[src/rtl/timer_pkg.sv]
// Shared BCD digit constants and helpers for the timer's seconds/minutes digit counters.
package timer_pkg;

    localparam int DIGIT_W = 4;

    typedef logic [DIGIT_W-1:0] digit_t;

    localparam digit_t BCD_ZERO = 4'd0;
    localparam digit_t BCD_NINE = 4'd9;

    localparam int unsigned SEC_MAX_TENS = 5;

    // A digit is terminal at its own limit, and also at 9 or above.
    // That makes out-of-range presets roll over instead of running to 15.
    function automatic logic digit_at_terminal(input digit_t value, input digit_t limit);
        return (value == limit) || (value >= BCD_NINE);
    endfunction

endpackage

[src/rtl/bcd_digit_up.sv]
// Single 4-bit BCD up-digit: synchronous load, step-enabled increment, wrap to zero at terminal.
module bcd_digit_up
    import timer_pkg::*;
#(
    parameter int unsigned LIMIT = 9
) (
    input  logic   clk,
    input  logic   rst,
    input  logic   load,
    input  logic   step,
    input  digit_t preset,
    output digit_t count,
    output logic   term
);

    localparam digit_t LIMIT_D = digit_t'(LIMIT);

    always_comb begin
        term = digit_at_terminal(count, LIMIT_D);
    end

    always_ff @(posedge clk or posedge rst) begin
        if (rst) begin
            count <= BCD_ZERO;
        end else if (load) begin
            count <= preset;
        end else if (step) begin
            count <= term ? BCD_ZERO : count + 4'd1;
        end
    end

endmodule

[src/rtl/counter_up60.sv]
// Two-digit BCD seconds up-counter (00..59 by default) with preset load and active-low ripple carry.
// Build with COUNTER_UP60_SATURATE_EN defined to hold at the terminal value and raise done instead of wrapping.
module counter_up60
    import timer_pkg::*;
#(
    parameter int unsigned MAX_TENS = SEC_MAX_TENS
) (
    input  logic               clk,
    input  logic               rst,
    input  logic               enablen,
    input  logic               load,
    input  logic [DIGIT_W-1:0] in_tens,
    input  logic [DIGIT_W-1:0] in_ones,
    output logic [DIGIT_W-1:0] count_tens,
    output logic [DIGIT_W-1:0] count_ones,
    output logic               rco_L,
    output logic               done
);

    logic ones_term;
    logic tens_term;
    logic at_term;
    logic count_en;
    logic ones_step;
    logic tens_step;

    always_comb begin
        count_en = !enablen && !load;
        at_term  = ones_term && tens_term;
    end

`ifdef COUNTER_UP60_SATURATE_EN
    logic done_q;

    always_comb begin
        ones_step = count_en && !at_term;
        tens_step = ones_step && ones_term;
    end

    // done latches on the edge that would have wrapped; only load or reset clear it.
    always_ff @(posedge clk or posedge rst) begin
        if (rst) begin
            done_q <= 1'b0;
        end else if (load) begin
            done_q <= 1'b0;
        end else if (count_en && at_term) begin
            done_q <= 1'b1;
        end
    end

    assign rco_L = 1'b1;
    assign done  = done_q;
`else
    always_comb begin
        ones_step = count_en;
        tens_step = ones_step && ones_term;
    end

    // Low for exactly the cycle whose edge wraps to 00; a same-cycle load suppresses it.
    assign rco_L = !(at_term && count_en);
    assign done  = 1'b0;
`endif

    bcd_digit_up #(
        .LIMIT (9)
    ) u_ones (
        .clk    (clk),
        .rst    (rst),
        .load   (load),
        .step   (ones_step),
        .preset (in_ones),
        .count  (count_ones),
        .term   (ones_term)
    );

    bcd_digit_up #(
        .LIMIT (MAX_TENS)
    ) u_tens (
        .clk    (clk),
        .rst    (rst),
        .load   (load),
        .step   (tens_step),
        .preset (in_tens),
        .count  (count_tens),
        .term   (tens_term)
    );

endmodule

[config.mk]
export PLATFORM = ihp-sg13g2
export DESIGN_NAME = counter_up60
export DESIGN_NICKNAME = d
export VERILOG_FILES = /design/src/rtl/timer_pkg.sv /design/src/rtl/bcd_digit_up.sv /design/src/rtl/counter_up60.sv
export SDC_FILE = /design/constraint.sdc
export NUM_CORES = 1
export LEC_CHECK = 0
export BUFFER_PORTS_ARGS = -buffer_cell sg13g2_buf_4
export CORE_AREA = 18 18 81 84
export CTS_CLUSTER_SIZE = 7
export DETAILED_ROUTE_END_ITERATION = 8
export DIE_AREA = 0 0 99 102
export GPL_TIMING_DRIVEN = 0
export HOLD_SLACK_MARGIN = 0.12
export PLACE_DENSITY = 0.52
export SYNTH_ARGS = -nofsm -noshare
export SYNTH_HDL_FRONTEND = slang
export SYNTH_SLANG_ARGS = --single-unit
[constraint.sdc]
create_clock -name clk -period 0.9 [get_ports clk]
set_input_delay 0 -clock clk [delete_from_list [all_inputs] [get_ports clk]]
set_output_delay 0 -clock clk [all_outputs]
set_load 0.02 [all_outputs]
[ihp-sg13g2_excerpts/config.mk]
# From ihp-sg13g2/config.mk (excerpt)
# A value set with ?= is a default, which the design's own settings replace.
export DONT_USE_CELLS += \
sg13g2_lgcp_1 \
sg13g2_sighold \
sg13g2_slgcp_1 \
sg13g2_dfrbp_2
export IO_PLACER_V ?= Metal2
export IO_PLACER_H ?= Metal3
export MIN_ROUTING_LAYER    ?= Metal2
export MAX_ROUTING_LAYER    ?= Metal5
[ihp-sg13g2_excerpts/tech.lef]
# From ihp-sg13g2/lef/sg13g2_tech.lef (excerpt)
LAYER Metal2
  TYPE ROUTING ;
  DIRECTION VERTICAL ;
  PITCH 0.48 ;
  WIDTH 0.20 ;
END Metal2
LAYER Metal3
  TYPE ROUTING ;
  DIRECTION HORIZONTAL ;
  PITCH 0.42 ;
  WIDTH 0.20 ;
END Metal3
LAYER Metal4
  TYPE ROUTING ;
  DIRECTION VERTICAL ;
  PITCH 0.48 ;
  WIDTH 0.20 ;
END Metal4
LAYER Metal5
  TYPE ROUTING ;
  DIRECTION HORIZONTAL ;
  PITCH 0.42 ;
  WIDTH 0.20 ;
END Metal5
# From ihp-sg13g2/lef/sg13g2_stdcell.lef (excerpt)
SITE CoreSite
  CLASS CORE ;
  SIZE 0.48 BY 3.78 ;
END CoreSite
[ihp-sg13g2_excerpts/setRC.tcl]
# From ihp-sg13g2/setRC.tcl (excerpt)
# Resistance in kohm and capacitance in pF, per um of wire. Final timing uses extracted values instead.
set_layer_rc -layer Metal2 -resistance 2.53519E-03 -capacitance 1.69121E-04
set_layer_rc -layer Metal3 -resistance 1.54329E-03 -capacitance 1.82832E-04
set_layer_rc -layer Metal4 -resistance 6.31424E-04 -capacitance 1.66454E-04
set_layer_rc -layer Metal5 -resistance 6.84051E-04 -capacitance 8.57431E-05
set_wire_rc -signal -resistance 2.07259E-03 -capacitance 1.73072E-04
set_wire_rc -clock -resistance 2.48603E-03 -capacitance 1.44812E-04
[ihp-sg13g2_excerpts/cells.lib]
/* Excerpt of the cell library that the flow read, with its values unchanged. It holds, for a
   selection of cell families, the type with the most total area after synthesis of run 1. Some
   cells of the worst setup path after synthesis of run 1 are included. Some of that path's arcs
   have their delay table, with only the index points near the path's slews and loads. Where several
   tables fit an arc's edges, the slowest sets its delay; tables that set no delay on this path are
   left out. Further tables are examples, with their first few index points only. Everything else is
   left out. */
/* ihp-sg13g2/lib/sg13g2_stdcell_typ_1p20V_25C.lib */
library (sg13g2_stdcell_typ_1p20V_25C) {
  delay_model : table_lookup;
  capacitive_load_unit (1,pf);
  leakage_power_unit : "1pW";
  time_unit : "1ns";
  voltage_unit : "1V";
  nom_temperature : 25;
  nom_voltage : 1.2;
  operating_conditions (sg13g2_stdcell_typ_1p20V_25C) {
    process : 1;
    temperature : 25;
    voltage : 1.2;
  }
  lu_table_template (TIMING_DELAY_7x7ds1) {
    variable_1 : input_net_transition;
    variable_2 : total_output_net_capacitance;
  }
  power_lut_template (passive_POWER_7x1ds1) {
    variable_1 : input_transition_time;
  }
  cell (sg13g2_a21oi_1) {
    area : 9.072;
    cell_leakage_power : 114.477;
    pin (Y) {
      direction : "output";
      function : "!((A1*A2)+B1)";
    }
    pin (A1) {
      direction : "input";
      capacitance : 0.00301392;
    }
    pin (A2) {
      direction : "input";
      capacitance : 0.00304949;
    }
    pin (B1) {
      direction : "input";
      capacitance : 0.00287829;
    }
  }
  cell (sg13g2_dfrbpq_1) {
    area : 48.9888;
    cell_leakage_power : 510.516;
    pin (Q) {
      direction : "output";
      function : "IQ";
      timing () {
        related_pin : "CLK";
        timing_sense : non_unate;
        timing_type : rising_edge;
        cell_rise (TIMING_DELAY_7x7ds1) {
          index_1 ("0.0186, 0.0966");
          index_2 ("0.039, 0.0648, 0.108");
          values ( \
            "0.264872, 0.336742, 0.456284", \
            "0.303134, 0.374646, 0.494267" \
          );
        }
      }
    }
    pin (CLK) {
      direction : "input";
      capacitance : 0.00276968;
      internal_power () {
        rise_power (passive_POWER_7x1ds1) {
          index_1 ("0.0186, 0.0966");
          values ( \
            "0.0110468, 0.0106605" \
          );
        }
      }
    }
    pin (D) {
      direction : "input";
      capacitance : 0.00141962;
    }
    pin (RESET_B) {
      direction : "input";
      capacitance : 0.00508666;
    }
    ff (IQ,IQN) {
      clear : "RESET_B'";
      clocked_on : "CLK";
      next_state : "D";
    }
  }
  cell (sg13g2_mux2_1) {
    area : 18.144;
    cell_leakage_power : 246.339;
    pin (X) {
      direction : "output";
      function : "(!S*A0)+(S*A1)";
      timing () {
        related_pin : "A1";
        timing_sense : positive_unate;
        timing_type : combinational;
        cell_fall (TIMING_DELAY_7x7ds1) {
          index_1 ("0.0186, 0.0966, 0.174");
          index_2 ("0.001, 0.0234, 0.039");
          values ( \
            "0.0969935, 0.171768, 0.209285", \
            "0.128675, 0.204437, 0.242149", \
            "0.152699, 0.230586, 0.268573" \
          );
        }
      }
      timing () {
        related_pin : "S";
        timing_sense : negative_unate;
        timing_type : combinational;
        when : "(A0 * !A1)";
        cell_fall (TIMING_DELAY_7x7ds1) {
          index_1 ("0.0186, 0.0966, 0.174");
          index_2 ("0.001, 0.0234");
          values ( \
            "0.138607, 0.204684", \
            "0.171992, 0.237997", \
            "0.193266, 0.259153" \
          );
        }
      }
    }
    pin (A0) {
      direction : "input";
      capacitance : 0.00278055;
    }
    pin (A1) {
      direction : "input";
      capacitance : 0.00288461;
    }
    pin (S) {
      direction : "input";
      capacitance : 0.00505031;
    }
  }
  cell (sg13g2_nand2_1) {
    area : 7.2576;
    cell_leakage_power : 81.2456;
    pin (Y) {
      direction : "output";
      function : "!(A*B)";
    }
    pin (A) {
      direction : "input";
      capacitance : 0.00288593;
    }
    pin (B) {
      direction : "input";
      capacitance : 0.00297812;
    }
  }
  cell (sg13g2_nor2_2) {
    area : 10.8864;
    pin (Y) {
      direction : "output";
      function : "!(A+B)";
      timing () {
        related_pin : "B";
        timing_sense : negative_unate;
        timing_type : combinational;
        cell_rise (TIMING_DELAY_7x7ds1) {
          index_1 ("0.0186, 0.0966");
          index_2 ("0.001, 0.0234");
          values ( \
            "0.0310609, 0.0993172", \
            "0.0515849, 0.133242" \
          );
        }
      }
    }
    pin (A) {
      direction : "input";
      capacitance : 0.00580332;
    }
    pin (B) {
      direction : "input";
      capacitance : 0.00560432;
    }
  }
  cell (sg13g2_o21ai_1) {
    area : 9.072;
    cell_leakage_power : 126.64;
    pin (Y) {
      direction : "output";
      function : "!((A1+A2)*B1)";
    }
    pin (A1) {
      direction : "input";
      capacitance : 0.00337155;
    }
    pin (A2) {
      direction : "input";
      capacitance : 0.0033406;
    }
    pin (B1) {
      direction : "input";
      capacitance : 0.00320963;
    }
  }
}
---- Cells and area after synthesis of run 1, for the excerpt's cell types ----
cells by type
  library cell                   count  area of all instances (um2)
  dfrbpq_1                       8      391.9
  o21ai_1                        13     117.9
  nand2_1                        10     72.6
  mux2_1                         3      54.4
  a21oi_1                        5      45.4
  nor2_2                         1      10.9
  types not in the excerpt (17)  25     259.4
  total                          65     952.5

---- Cell delays on the worst setup path before layout of run 1 ----
OpenSTA, ideal clock, no wires.
start of the path
  path type ............................... reg2reg
  launch clock arrival .................... 0.0000 ns
arc by arc
  library cell  pins    edges       input transition (ns)  fanout  output load (pF)  cell delay (ns)  arrival at the output (ns)
  dfrbpq_1      CLK->Q  rise->rise  0.0000                 7       0.0412            0.2619           0.2619
  nor3_2        B->Y    rise->fall  0.1745                 3       0.0105            0.0876           0.3495
  nor2_2        B->Y    fall->rise  0.0594                 4       0.0147            0.0879           0.4374
  mux2_1        S->X    rise->fall  0.0834                 1       0.0028            0.1718           0.6092
  mux2_1        A1->X   fall->fall  0.0384                 1       0.0014            0.1065           0.7157
end of the path
  arrival time ............................ 0.7157 ns
  required time ........................... 0.7782 ns
  path slack .............................. 0.0625 ns

==> impl_results.rst, run 1 <==
.. list-table::
   :header-rows: 1

   * - Metric
     - Value
   * - Endpoint arrival time on the critical path
     - around 0.87 ns
   * - Final standard cell utilization of the core
     - 36.6%
   * - Drt drc
     - 0
   * - Total vias in the final route
     - approximately 520
   * - Classification of the worst setup path
     - in -> reg
   * - Share of synthesized area occupied by flip-flops and latches
     - between 40% and 50%
   * - Pre-CTS setup slack
     - roughly 0.041 ns
   * - Net count of the mapped netlist
     - just under 80
   * - First-pass DRT Iterations
     - 4
   * - Startpoint of the most critical setup path
     - load
   * - Startpoint Class
     - input pin
   * - Antenna violations before repair
     - 0
   * - Full die area
     - between 10,000 and 15,000 um^2
   * - Cell type with the highest aggregate area in the netlist
     - dfrbpq_1
   * - Placer congestion estimate
     - ~0.47
   * - Overflow left after global routing
     - 0
   * - Tap Count
     - 0
   * - Global-route wire length before repair
     - between 3 and 4 mm
   * - Floorplan row count
     - 17
   * - Antenna diodes
     - 0
   * - Critical-path cell with the highest stage delay
     - dlygate4sd3_1
   * - Power per standard cell area
     - 681 nW/um^2
   * - Shortest clock period the worst path allows after layout
     - roughly 0.84 ns
   * - Skew final
     - around 0.0043 ns
   * - WL per Instance
     - 21.6 um
   * - Cell at the root of the clock tree
     - buf_2
   * - CTS tree
     - built
   * - Cell Area, Synth
     - roughly 950 um^2
   * - Insertion delay to the later sink of the worst-skew pair
     - 0.15 ns
   * - Maximum achievable frequency
     - approximately 1200 MHz
   * - Max-fanout violation count
     - 0
   * - Setup crit end kind
     - register
   * - Type of the worst min-delay path
     - in -> reg
   * - Cell breakdown of the critical path
     - buf_8 > dlygate4sd3_1 > nand2_1 > dlygate4sd3_1 > o21ai_1
   * - Synth Warn #
     - 1
   * - Width of the die
     - 99 um
   * - Final #Nets
     - about 110
   * - # Max-Cap Violations
     - 0
   * - Worst hold start
     - load
   * - Finish-stage setup viols
     - 0
   * - Peak supply drop
     - 3250 uV
   * - Slack of the worst reg-to-reg path
     - between 0.05 and 0.06 ns
   * - H-tree Lvls
     - 1
   * - Initial Utilization
     - between 20% and 30%
   * - PortBufs
     - 19
   * - DRC marker count from the first detailed-route iteration
     - 31
   * - Cells taking the most area after synthesis
     - dfrbpq_1 (41%), o21ai_1 (12%), nand2_1 (7.6%)
   * - Area inside the core boundary
     - ~4000 um^2
   * - Result of the run
     - complete, no violations
   * - CP bufs+invs
     - 3
   * - Crit path largest cell delay
     - approximately 0.38 ns
   * - Crit Reg-Reg Startpoint
     - u_ones.count[3]$_DFFE_PP0P_
   * - Post-DP Area
     - between 1000 and 1500 um^2
   * - Per-instance average area after synthesis
     - approximately 15 um^2
   * - Cell class contributing the biggest share of worst-path delay
     - buffers and inverters
   * - RSZ-0062 raised after global routing
     - true
   * - Worst Path Required
     - 0.93 ns
   * - Number of distinct library cell variants in the gate-level netlist after synthesis
     - 23
   * - PnR Total Power
     - roughly 0.001 W
   * - Period utilisation layout
     - between 90% and 100%
   * - Antenna viol nets, final
     - 0
   * - Count of pins on the block boundary
     - 22
   * - Hold violation total from the final report
     - 0
   * - Largest net degree at the start of global routing
     - 9
   * - Flop and latch count out of synthesis
     - 8
   * - Global router's overall resource usage
     - about 3.3%
   * - Mean number of vias per cell
     - roughly 5.2
   * - Slew headroom
     - 90.7%
   * - Fraction of layout cells with a size suffix above 1
     - 35.0%
   * - Number of sinks on the clock net
     - 8
   * - Fraction of synthesized cell area taken by the top area cell type
     - 41.1%
   * - Bufs on Longest Clock Path
     - 2
   * - Synthesis-to-layout area growth
     - 54.1%
   * - Clock slew at the register clock pins of the worst setup and hold paths
     - around 0.050 ns
   * - Total CTS buffers
     - 3
   * - Cell with the most instances on the worst path
     - dlygate4sd3_1
   * - Cells after synthesis
     - between 60 and 70
   * - Chip height
     - between 100 and 150 um
   * - Total length of routed wires
     - roughly 2.2 mm
   * - Critical Path Fanout Max
     - 2
   * - Slew at the pin closest to its max-slew limit
     - roughly 0.23 ns
   * - Leakage power total
     - about 170 nW
   * - Final cell area excluding filler cells
     - 1470 um^2
   * - Count of pins over their slew limit
     - 0
   * - Via count of the first global-routing pass
     - 580
   * - Hpwl dp
     - roughly 1.6 mm
   * - Final setup margin
     - around 0.057 ns
-- cells by family (layout without fill, tap and decap cells) --
logic type	after synthesis	after routing	share of synthesized area, %
AND/OR/NAND/NOR	25	25	22.7
buffers and inverters	5	40	5.14
flip-flops	8	8	41.1
AO/OA/AOI/OAI	21	21	20.9
XOR/XNOR	1	1	1.52
other	1	1	0.762
multiplexers	4	4	7.81
-- repair_timing --
item / CTS / global route
endpoints found under the setup margin: 1 / 6
hold buffers: 10 / 0
resized for setup: 1 / 7
setup buffers: 0 / 0
hold endpoints to repair: 8 / 0
-- worst reg2reg max path, stage delays in order, from the launching register on --
cell,delay [ns]
dfrbpq_1,0.24
nand2b_2,0.08
nor2_2,0.12
mux2_1,0.19
mux2_1,0.11
-- power breakdown --
part / switching [W] / total, W / internal, W
sequential: 0.0000389 / 0.000567 / 0.000528
clock: 0.0000785 / 0.000145 / 0.0000660
combinational: 0.000121 / 0.000288 / 0.000167
total: 0.000238 / 0.00100 / 0.000762
-- state kept, by name, summed over array words and instances, names as in the netlist --
name / count
u_ones.count: 4
u_tens.count: 4
-- layout make-up --
class / count / area, um^2
timing repair buffer: 32 / 479
sequential: 8 / 397
clock buffer: 3 / 27.2
inverter: 3 / 18.1
multi-input combinational: 51 / 508
buffer: 2 / 30.8
tie: 1 / 7.26
fill: 268 / 2540
-- cell usage in the layout, fill, tap and decap left out, drive strengths merged, types with 2 or more instances in the layout --
cell type    count
buf             27
o21ai           13
nand2           10
dlygate4sd3     10
dfrbpq           8
nor2             6
a21oi            5
mux2             4
nor2b            3
inv              3
a22oi            2
nor3             2
-- layer usage --
metal   global-route usage [%]  routed length (um)  vias to the layer above
Metal5                       0                   0                        -
Metal4                       0                  21                        0
Metal3                    5.31                 920                        6
Metal2                    7.99                1220                      210
Metal1                       -                   -                      299
-- metrics by stage --
step / instances / TNS, ns / hold slack, ns
after floorplan: 65 / 0 / 0.0994
after global placement: 84 / 0 / 0.161
after detailed placement: 87 / 0 / 0.167
after CTS: 100 / 0 / 0.173
after global routing: 100 / -0.0225 / 0.208
final: 100 / 0 / 0.169
-- synthesized netlist by cell type --
cell and number:
a21oi_1 5, a221oi_1 1, a22oi_1 2, and2_1 1
buf_1 1, buf_8 1, dfrbpq_1 8, inv_1 2
inv_2 1, mux2_1 3, mux2_2 1, nand2_1 10
nand2b_2 1, nand3_1 1, nor2_1 5, nor2_2 1
nor2b_1 3, nor3_1 1, nor3_2 1, o21ai_1 13
or2_2 1, tielo 1, xnor2_1 1
-- final timing paths --
path,depth (start not counted),endpoint
min in group asynchronous,2,u_tens.count[0]$_DFFE_PP0P_
worst min register to register,2,u_ones.count[3]$_DFFE_PP0P_
worst max-delay path,5,u_ones.count[2]$_DFFE_PP0P_
max in group asynchronous,2,u_ones.count[1]$_DFFE_PP0P_
worst max register to register,4,u_tens.count[0]$_DFFE_PP0P_
worst min-delay path,4,u_tens.count[1]$_DFFE_PP0P_
(Power assumes the default switching activity.)
==> run 2: changes to the inputs <==
Clock period 0.9 ns to 1.09 ns, I/O delays scaled along.
==> run 2 against run 1 <==
Sequential power is 19% lower. Register-to-register slack better by 0.17 ns. Worst setup slack better by 0.066 ns. Cell area is 1.7% lower. Clock skew hardly changed. Via count stayed put. Critical path type unchanged. Largest cell class is now multi-input combinational cells. Largest power group unchanged.
==> impl_results.rst, run 2 (synthesized netlist as in run 1, its figures left out) <==
.. list-table::
   :header-rows: 1

   * - Metric
     - Value
   * - Result of the run
     - complete, no violations
   * - Total CTS buffers
     - 3 (unchanged)
   * - Clock group share of total power
     - 14.7% (+0.2 points)
   * - Total length of routed wires
     - 2.09 mm (-3.3%)
   * - Total Neg Setup Slack
     - 0 ns (unchanged)
   * - Floorplan row count
     - 17 (unchanged)
   * - Endpoint arrival time on the critical path
     - 0.99 ns (+0.12 ns)
   * - H-tree Lvls
     - 1 (unchanged)
   * - Combinational share of power
     - 28.1% (-0.7 points)
   * - Area inside the core boundary
     - 4010 um^2 (unchanged)
   * - Hold slack
     - 0.239 ns (+0.0708 ns)
   * - Clock slew at the register clock pins of the worst setup and hold paths
     - 0.05 ns (about the same)
   * - Finish-stage setup viols
     - 0 (unchanged)
   * - Global-route wire length before repair
     - 3.54 mm (-0.81%)
   * - Bufs on Longest Clock Path
     - 2 (unchanged)
   * - Total vias in the final route
     - 515 (unchanged)
   * - Via count of the first global-routing pass
     - 578 (-0.34%)
   * - Antenna violations before repair
     - 0 (unchanged)
   * - Net switching share of the total power
     - 24.0% (+0.15 points)
   * - Most common library cell in the layout ignoring fill and taps
     - buf_4
   * - Chip height
     - 102 um (unchanged)
   * - Final #Nets
     - 114 (unchanged)
   * - Placed cell count
     - 87 (unchanged)
   * - PortBufs
     - 19 (unchanged)
   * - Max-fanout violation count
     - 0 (unchanged)
   * - Tap Count
     - 0 (unchanged)
   * - Shortest clock period the worst path allows after layout
     - around 0.97 ns
   * - Net switching power of the design
     - 0.000194 W (-19%)
   * - Period utilisation layout
     - between 80 and 90%
   * - CTS tree
     - built
   * - Fraction of layout cells with a size suffix above 1
     - 30.0% (-5.0 points)
   * - Post CTS Setup Buffer Count
     - 0 (unchanged)
   * - RSZ-0062 raised after global routing
     - false
   * - Count of pins over their slew limit
     - 0 (unchanged)
   * - Final cell area excluding filler cells
     - 1440 um^2 (-1.7%)
   * - Slew headroom
     - 90.7% (about the same)
   * - Setup crit end kind
     - register
   * - Maximum achievable frequency
     - a little over 1000 MHz
   * - Post-DP Area
     - 1250 um^2 (unchanged)
   * - Largest net degree at the start of global routing
     - 9 (unchanged)
   * - Cell at the root of the clock tree
     - buf_2
   * - Hpwl dp
     - 1.64 mm (unchanged)
   * - Amount of wire on Metal4 after detailed routing
     - 19 um (-9.5%)
   * - Peak supply drop
     - 1890 uV (-42%)
   * - WL per Instance
     - 20.9 um (-3.3%)
   * - Skew final
     - 0.00401 ns (-0.000301 ns)
   * - Placer congestion estimate
     - 0.471 (unchanged)
   * - Width of the die
     - 99 um (unchanged)
   * - Full die area
     - 10,100 um^2 (unchanged)
   * - Fin cells
     - 100 (unchanged)
   * - # Max-Cap Violations
     - 0 (unchanged)
   * - Classification of the worst setup path
     - in -> reg
   * - Part of the power in registers
     - 57.2% (+0.5 points)
   * - Critical-path cell with the highest stage delay
     - dlygate4sd3_1
   * - Hold violation total from the final report
     - 0 (unchanged)
   * - Antenna viol nets, final
     - 0 (unchanged)
   * - DRC marker count from the first detailed-route iteration
     - 16 (-48%)
   * - Insertion delay to the later sink of the worst-skew pair
     - 0.15 ns (about the same)
   * - Synthesis-to-layout area growth
     - 51.4%
   * - Internal Dissipation
     - 0.000614 W (-19%)
   * - Initial Utilization
     - 23.8% (unchanged)
   * - Cell breakdown of the critical path
     - dlygate4sd3_1 > buf_8 > buf_2 > inv_2 > a21oi_1 > xnor2_1 > o21ai_1
   * - Slew at the pin closest to its max-slew limit
     - 0.233 ns (-0.000458 ns)
   * - Leakage power total
     - 170 nW (+0.42%)
   * - Mean number of vias per cell
     - 5.15 (unchanged)
   * - Biggest registers after layout
     - u_ones.count (4), u_tens.count (4)
   * - Count of pins on the block boundary
     - 22 (unchanged)
   * - Crit path largest cell delay
     - 0.38 ns (about the same)
   * - First-pass DRT Iterations
     - 4 (unchanged)
   * - Worst Path Required
     - 1.12 ns (+0.19 ns)
   * - Metal3 WL
     - 926 um (+0.65%)
   * - Critical Path Fanout Max
     - 8 (+6)
   * - Startpoint Class
     - input pin
   * - Overflow left after global routing
     - 0 (unchanged)
   * - Power per standard cell area
     - 560 nW/um^2 (-18%)
   * - Antenna diodes
     - 0 (unchanged)
   * - Type of the worst min-delay path
     - in -> async
   * - Drt drc
     - 0 (unchanged)
   * - Global router's overall resource usage
     - 3.22% (-0.042 points)
   * - Commonest non-fill, non-tap cells in the layout
     - buf_4 (19), o21ai_1 (13), nand2_1 (10), dlygate4sd3_1 (10), dfrbpq_1 (8)
   * - Number of sinks on the clock net
     - 8 (unchanged)
   * - Metal2 routed wirelength after detailed routing
     - 1.15 mm (-6.0%)
## run 2: power by group through the flow
stage / combinational, W / clock (W) / sequential, W
2_1_floorplan: 0.0000919 / 0 / 0.000488
3_3_place_gp: 0.000187 / 0 / 0.000478
3_5_place_dp: 0.000205 / 0 / 0.000468
4_1_cts: 0.000229 / 0.000127 / 0.000462
5_1_grt: 0.000250 / 0.000139 / 0.000466
6_report: 0.000227 / 0.000119 / 0.000462
## run 2: final timing paths
check	startpoint	to	slack, ns	cells after the start
worst max-delay path	load	u_ones.count[2]$_DFFE_PP0P_	0.12	7
worst min-delay path	rst	u_tens.count[1]$_DFFE_PP0P_	0.24	2
worst max register to register	u_tens.count[0]$_DFFE_PP0P_	u_tens.count[3]$_DFFE_PP0P_	0.23	5
worst min register to register	u_ones.count[3]$_DFFE_PP0P_	u_ones.count[3]$_DFFE_PP0P_	0.38	2
max in group asynchronous	rst	u_ones.count[1]$_DFFE_PP0P_	0.83	2
min in group clk	in_ones[2]	u_ones.count[2]$_DFFE_PP0P_	0.37	4
## run 2: critical path: cells and delay by family
family / cells / cell delay (ns)
buf+inv: 4 / 0.68
compound gates: 2 / 0.19
xor+xnor: 1 / 0.12
## run 2: per-stage QoR
step / setup WS [ns] / power (W) / utilization (%)
detailed placement: 0.231 / 0.000673 / 31.2
CTS: 0.0496 / 0.000818 / 35.9
global placement: 0.242 / 0.000665 / 30.6
global route: 0.0167 / 0.000855 / 36.0
finish: 0.123 / 0.000808 / 36.0
floorplan: 0.253 / 0.000580 / -
## run 2: final cells by class
cell class                 count  area [um^2]
clock buffer                   3         27.2
multi-input combinational     51          504
tie                            1         7.26
timing repair buffer          32          463
inverter                       3         18.1
sequential                     8          392
fill                         269         2570
buffer                         2         30.8
## run 2: per-layer routing
metal | share of wire (%) | global-route usage [%]
Metal5 | 0 | 0
Metal4 | 0.91 | 0
Metal3 | 44 | 5.24
Metal2 | 55 | 7.90
## run 2: what timing repair did
item	4_1_cts	5_1_grt
endpoints found under the hold margin	8	0
endpoints found under the setup margin	0	2
resized for setup	0	1
hold buffers	10	0
==> run 3: changes to the inputs <==
Settings changed: SETUP_SLACK_MARGIN set to 0.3.
==> run 3 against run 2 <==
Critical path depth is 1 lower. Die area stayed put. Largest cell class is now buffers. Count of clock-buffer cells in the layout stayed put. Cell area is 7.8% higher. Sequential share of layout area is 1.1 points lower. Final cell count is 9.0% higher.
==> impl_results.rst, run 3 (synthesized netlist as in run 1, its figures left out) <==
.. list-table::
   :header-rows: 1

   * - Metric
     - Value
   * - Worst Path Required
     - 1.09 ns (-0.03 ns)
   * - Count of pins over their slew limit
     - 0 (unchanged)
   * - Global router's overall resource usage
     - 3.33% (+0.10 points)
   * - Critical-path cell with the highest stage delay
     - dfrbpq_2
   * - Most common library cell in the layout ignoring fill and taps
     - buf_4
   * - Tap Count
     - 0 (unchanged)
   * - DRC marker count from the first detailed-route iteration
     - 24 (+8)
   * - Global-route wire length before repair
     - 3.64 mm (+2.9%)
   * - Period utilisation layout
     - 74.8% (-14 points)
   * - Full die area
     - 10,100 um^2 (unchanged)
   * - Number of filler instances in the final layout
     - 271 (+0.74%)
   * - Crit path largest cell delay
     - 0.20 ns (-0.18 ns)
   * - Hpwl dp
     - 1.58 mm (-3.9%)
   * - Total CTS buffers
     - 3 (unchanged)
   * - Peak supply drop
     - 4090 uV (+120%)
   * - Placer congestion estimate
     - 0.478 (+1.4%)
   * - Antenna violations before repair
     - 0 (unchanged)
   * - Final #Nets
     - 123 (+7.9%)
   * - Power per standard cell area
     - 545 nW/um^2 (-2.7%)
   * - End of the critical path
     - rco_L
   * - Cell depth of the worst flop-to-flop path
     - 4 (-1)
   * - Endpoint arrival time on the critical path
     - 0.82 ns (-0.17 ns)
   * - Fraction of layout cells with a size suffix above 1
     - 39.4% (+9.4 points)
   * - Type of the worst min-delay path
     - in -> reg
   * - Bufs on Longest Clock Path
     - 2 (unchanged)
   * - Final setup margin
     - 0.274 ns (+0.152 ns)
   * - Classification of the worst setup path
     - reg -> out
   * - Area inside the core boundary
     - 4010 um^2 (unchanged)
   * - CTS tree
     - built
   * - RSZ-0062 raised after global routing
     - true
   * - Max-fanout violation count
     - 0 (unchanged)
   * - Hold violation total from the final report
     - 0 (unchanged)
   * - Clock slew at the register clock pins of the worst setup and hold paths
     - 0.05 ns (about the same)
   * - Biggest registers after layout
     - u_ones.count (4), u_tens.count (4)
   * - Total Neg Setup Slack
     - 0 ns (unchanged)
   * - # Max-Cap Violations
     - 0 (unchanged)
   * - Drt drc
     - 0 (unchanged)
   * - Count of pins on the block boundary
     - 22 (unchanged)
   * - Shortest clock period the worst path allows after layout
     - 0.816 ns (-0.152 ns)
   * - Finish-stage setup viols
     - 0 (unchanged)
   * - Leakage power total
     - 163 nW (-3.8%)
   * - Largest net degree at the start of global routing
     - 9 (unchanged)
   * - Mean number of vias per cell
     - 5.17 (+0.47%)
   * - WL per Instance
     - 20.0 um (-4.3%)
   * - Commonest non-fill, non-tap cells in the layout
     - buf_4 (20), o21ai_1 (13), nand2_1 (10), dlygate4sd3_1 (10), buf_1 (8)
   * - Insertion delay to the later sink of the worst-skew pair
     - 0.15 ns (about the same)
   * - Floorplan row count
     - 17 (unchanged)
   * - Number of sinks on the clock net
     - 8 (unchanged)
   * - Initial Utilization
     - 23.8% (unchanged)
   * - Width of the die
     - 99 um (unchanged)
   * - Slack of the worst reg-to-reg path
     - 0.30 ns (+0.07 ns)
   * - Setup crit end kind
     - output port
   * - Result of the run
     - complete, no violations
   * - Skew final
     - 0.00366 ns (-0.000354 ns)
   * - Overflow left after global routing
     - 0 (unchanged)
   * - Slew at the pin closest to its max-slew limit
     - 0.225 ns (-0.00851 ns)
   * - Cell at the root of the clock tree
     - buf_2
   * - H-tree Lvls
     - 1 (unchanged)
   * - Slew headroom
     - 91.0% (+0.34 points)
   * - Antenna diodes
     - 0 (unchanged)
   * - Critical Path Fanout Max
     - 5 (-3)
   * - Antenna viol nets, final
     - 0 (unchanged)
   * - Hold slack
     - 0.173 ns (-0.0668 ns)
   * - Pre-CTS setup slack
     - 0.259 ns (+0.0283 ns)
   * - Synthesis-to-layout area growth
     - 63.2%
   * - Crit Reg-Reg Startpoint
     - u_ones.count[1]$_DFFE_PP0P_
   * - Startpoint of the most critical setup path
     - u_tens.count[0]$_DFFE_PP0P_
   * - Via count of the first global-routing pass
     - 608 (+5.2%)
   * - Cell breakdown of the critical path
     - buf_8 > nor2b_1 > o21ai_1 > nand2_1 > nand3_1 > buf_4
   * - Reg2Reg Capture Point
     - u_ones.count[2]$_DFFE_PP0P_
   * - Maximum achievable frequency
     - 1230 MHz (+19%)
   * - Chip height
     - 102 um (unchanged)
   * - PortBufs
     - 19 (unchanged)
   * - First-pass DRT Iterations
     - 4 (unchanged)
   * - Total length of routed wires
     - 2.18 mm (+4.3%)
   * - Startpoint Class
     - register
   * - Total vias in the final route
     - 564 (+9.5%)
run 3: cell types whose count changed in the layout (fill, tap and decap cells not counted), sizes merged:
cell	change
buf	+9
run 3: worst max-delay path: cells and delay by family, from the launching register on:
kind / cells / cell delay [ns]
AND/OR/NAND/NOR: 3 / 0.22
AO/OA/AOI/OAI: 1 / 0.06
flip-flops: 1 / 0.20
buffers and inverters: 2 / 0.17
run 3: metrics by stage:
step / std cells / cell area (um^2) / util (%) / power [W]
4_1_cts: 108 / 1540 / 38.4 / 0.000848
6_report: 109 / 1550 / 38.8 / 0.000848
2_1_floorplan: 65 / 960 / - / 0.000586
3_5_place_dp: 87 / 1260 / 31.4 / 0.000677
3_3_place_gp: 84 / 1240 / 30.8 / 0.000671
5_1_grt: 109 / 1550 / 38.8 / 0.000897
run 3: where the power goes:
part           switching [W]  internal [W]
clock              0.0000611     0.0000544
sequential         0.0000245      0.000441
combinational       0.000113      0.000153
total               0.000199      0.000649
run 3: worst min path at each step:
stage | endpoint | cells past startpoint | slack, ns | startpoint
3_5_place_dp | u_tens.count[1]$_DFFE_PP0P_ | 3 | 0.17 | in_tens[1]
4_1_cts | u_ones.count[2]$_DFFE_PP0P_ | 4 | 0.18 | enablen
5_1_grt | u_ones.count[1]$_DFFE_PP0P_ | 4 | 0.19 | load
3_3_place_gp | u_tens.count[1]$_DFFE_PP0P_ | 2 | 0.16 | load
6_report | u_tens.count[1]$_DFFE_PP0P_ | 3 | 0.17 | load
2_1_floorplan | u_tens.count[1]$_DFFE_PP0P_ | 2 | 0.1 | in_tens[1]
run 3: layout make-up:
type	count	area, um^2	area share, %
Buffer	2	30.8	1.98
Clock buffer	3	27.2	1.75
Inverter	3	18.1	1.17
Multi-Input combinational cell	51	512	32.9
Sequential cell	8	405	26.0
Tie cell	1	7.26	0.467
Timing Repair Buffer	41	555	35.7
run 3: repair_timing:
item | CTS | global route
hold endpoints to repair | 8 | 0
endpoints found under the setup margin | 7 | 8
pin swaps | 3 | 2
resized for setup | 7 | 4
hold buffers | 10 | 0
setup buffers | 8 | 1
run 3: metal layers:
metal | track usage, % | vias up | wire (um)
Metal5 | 0 | - | 0
Metal4 | 0 | 0 | 3
Metal3 | 5.57 | 2 | 952
Metal2 | 7.95 | 245 | 1230
Metal1 | - | 317 | -
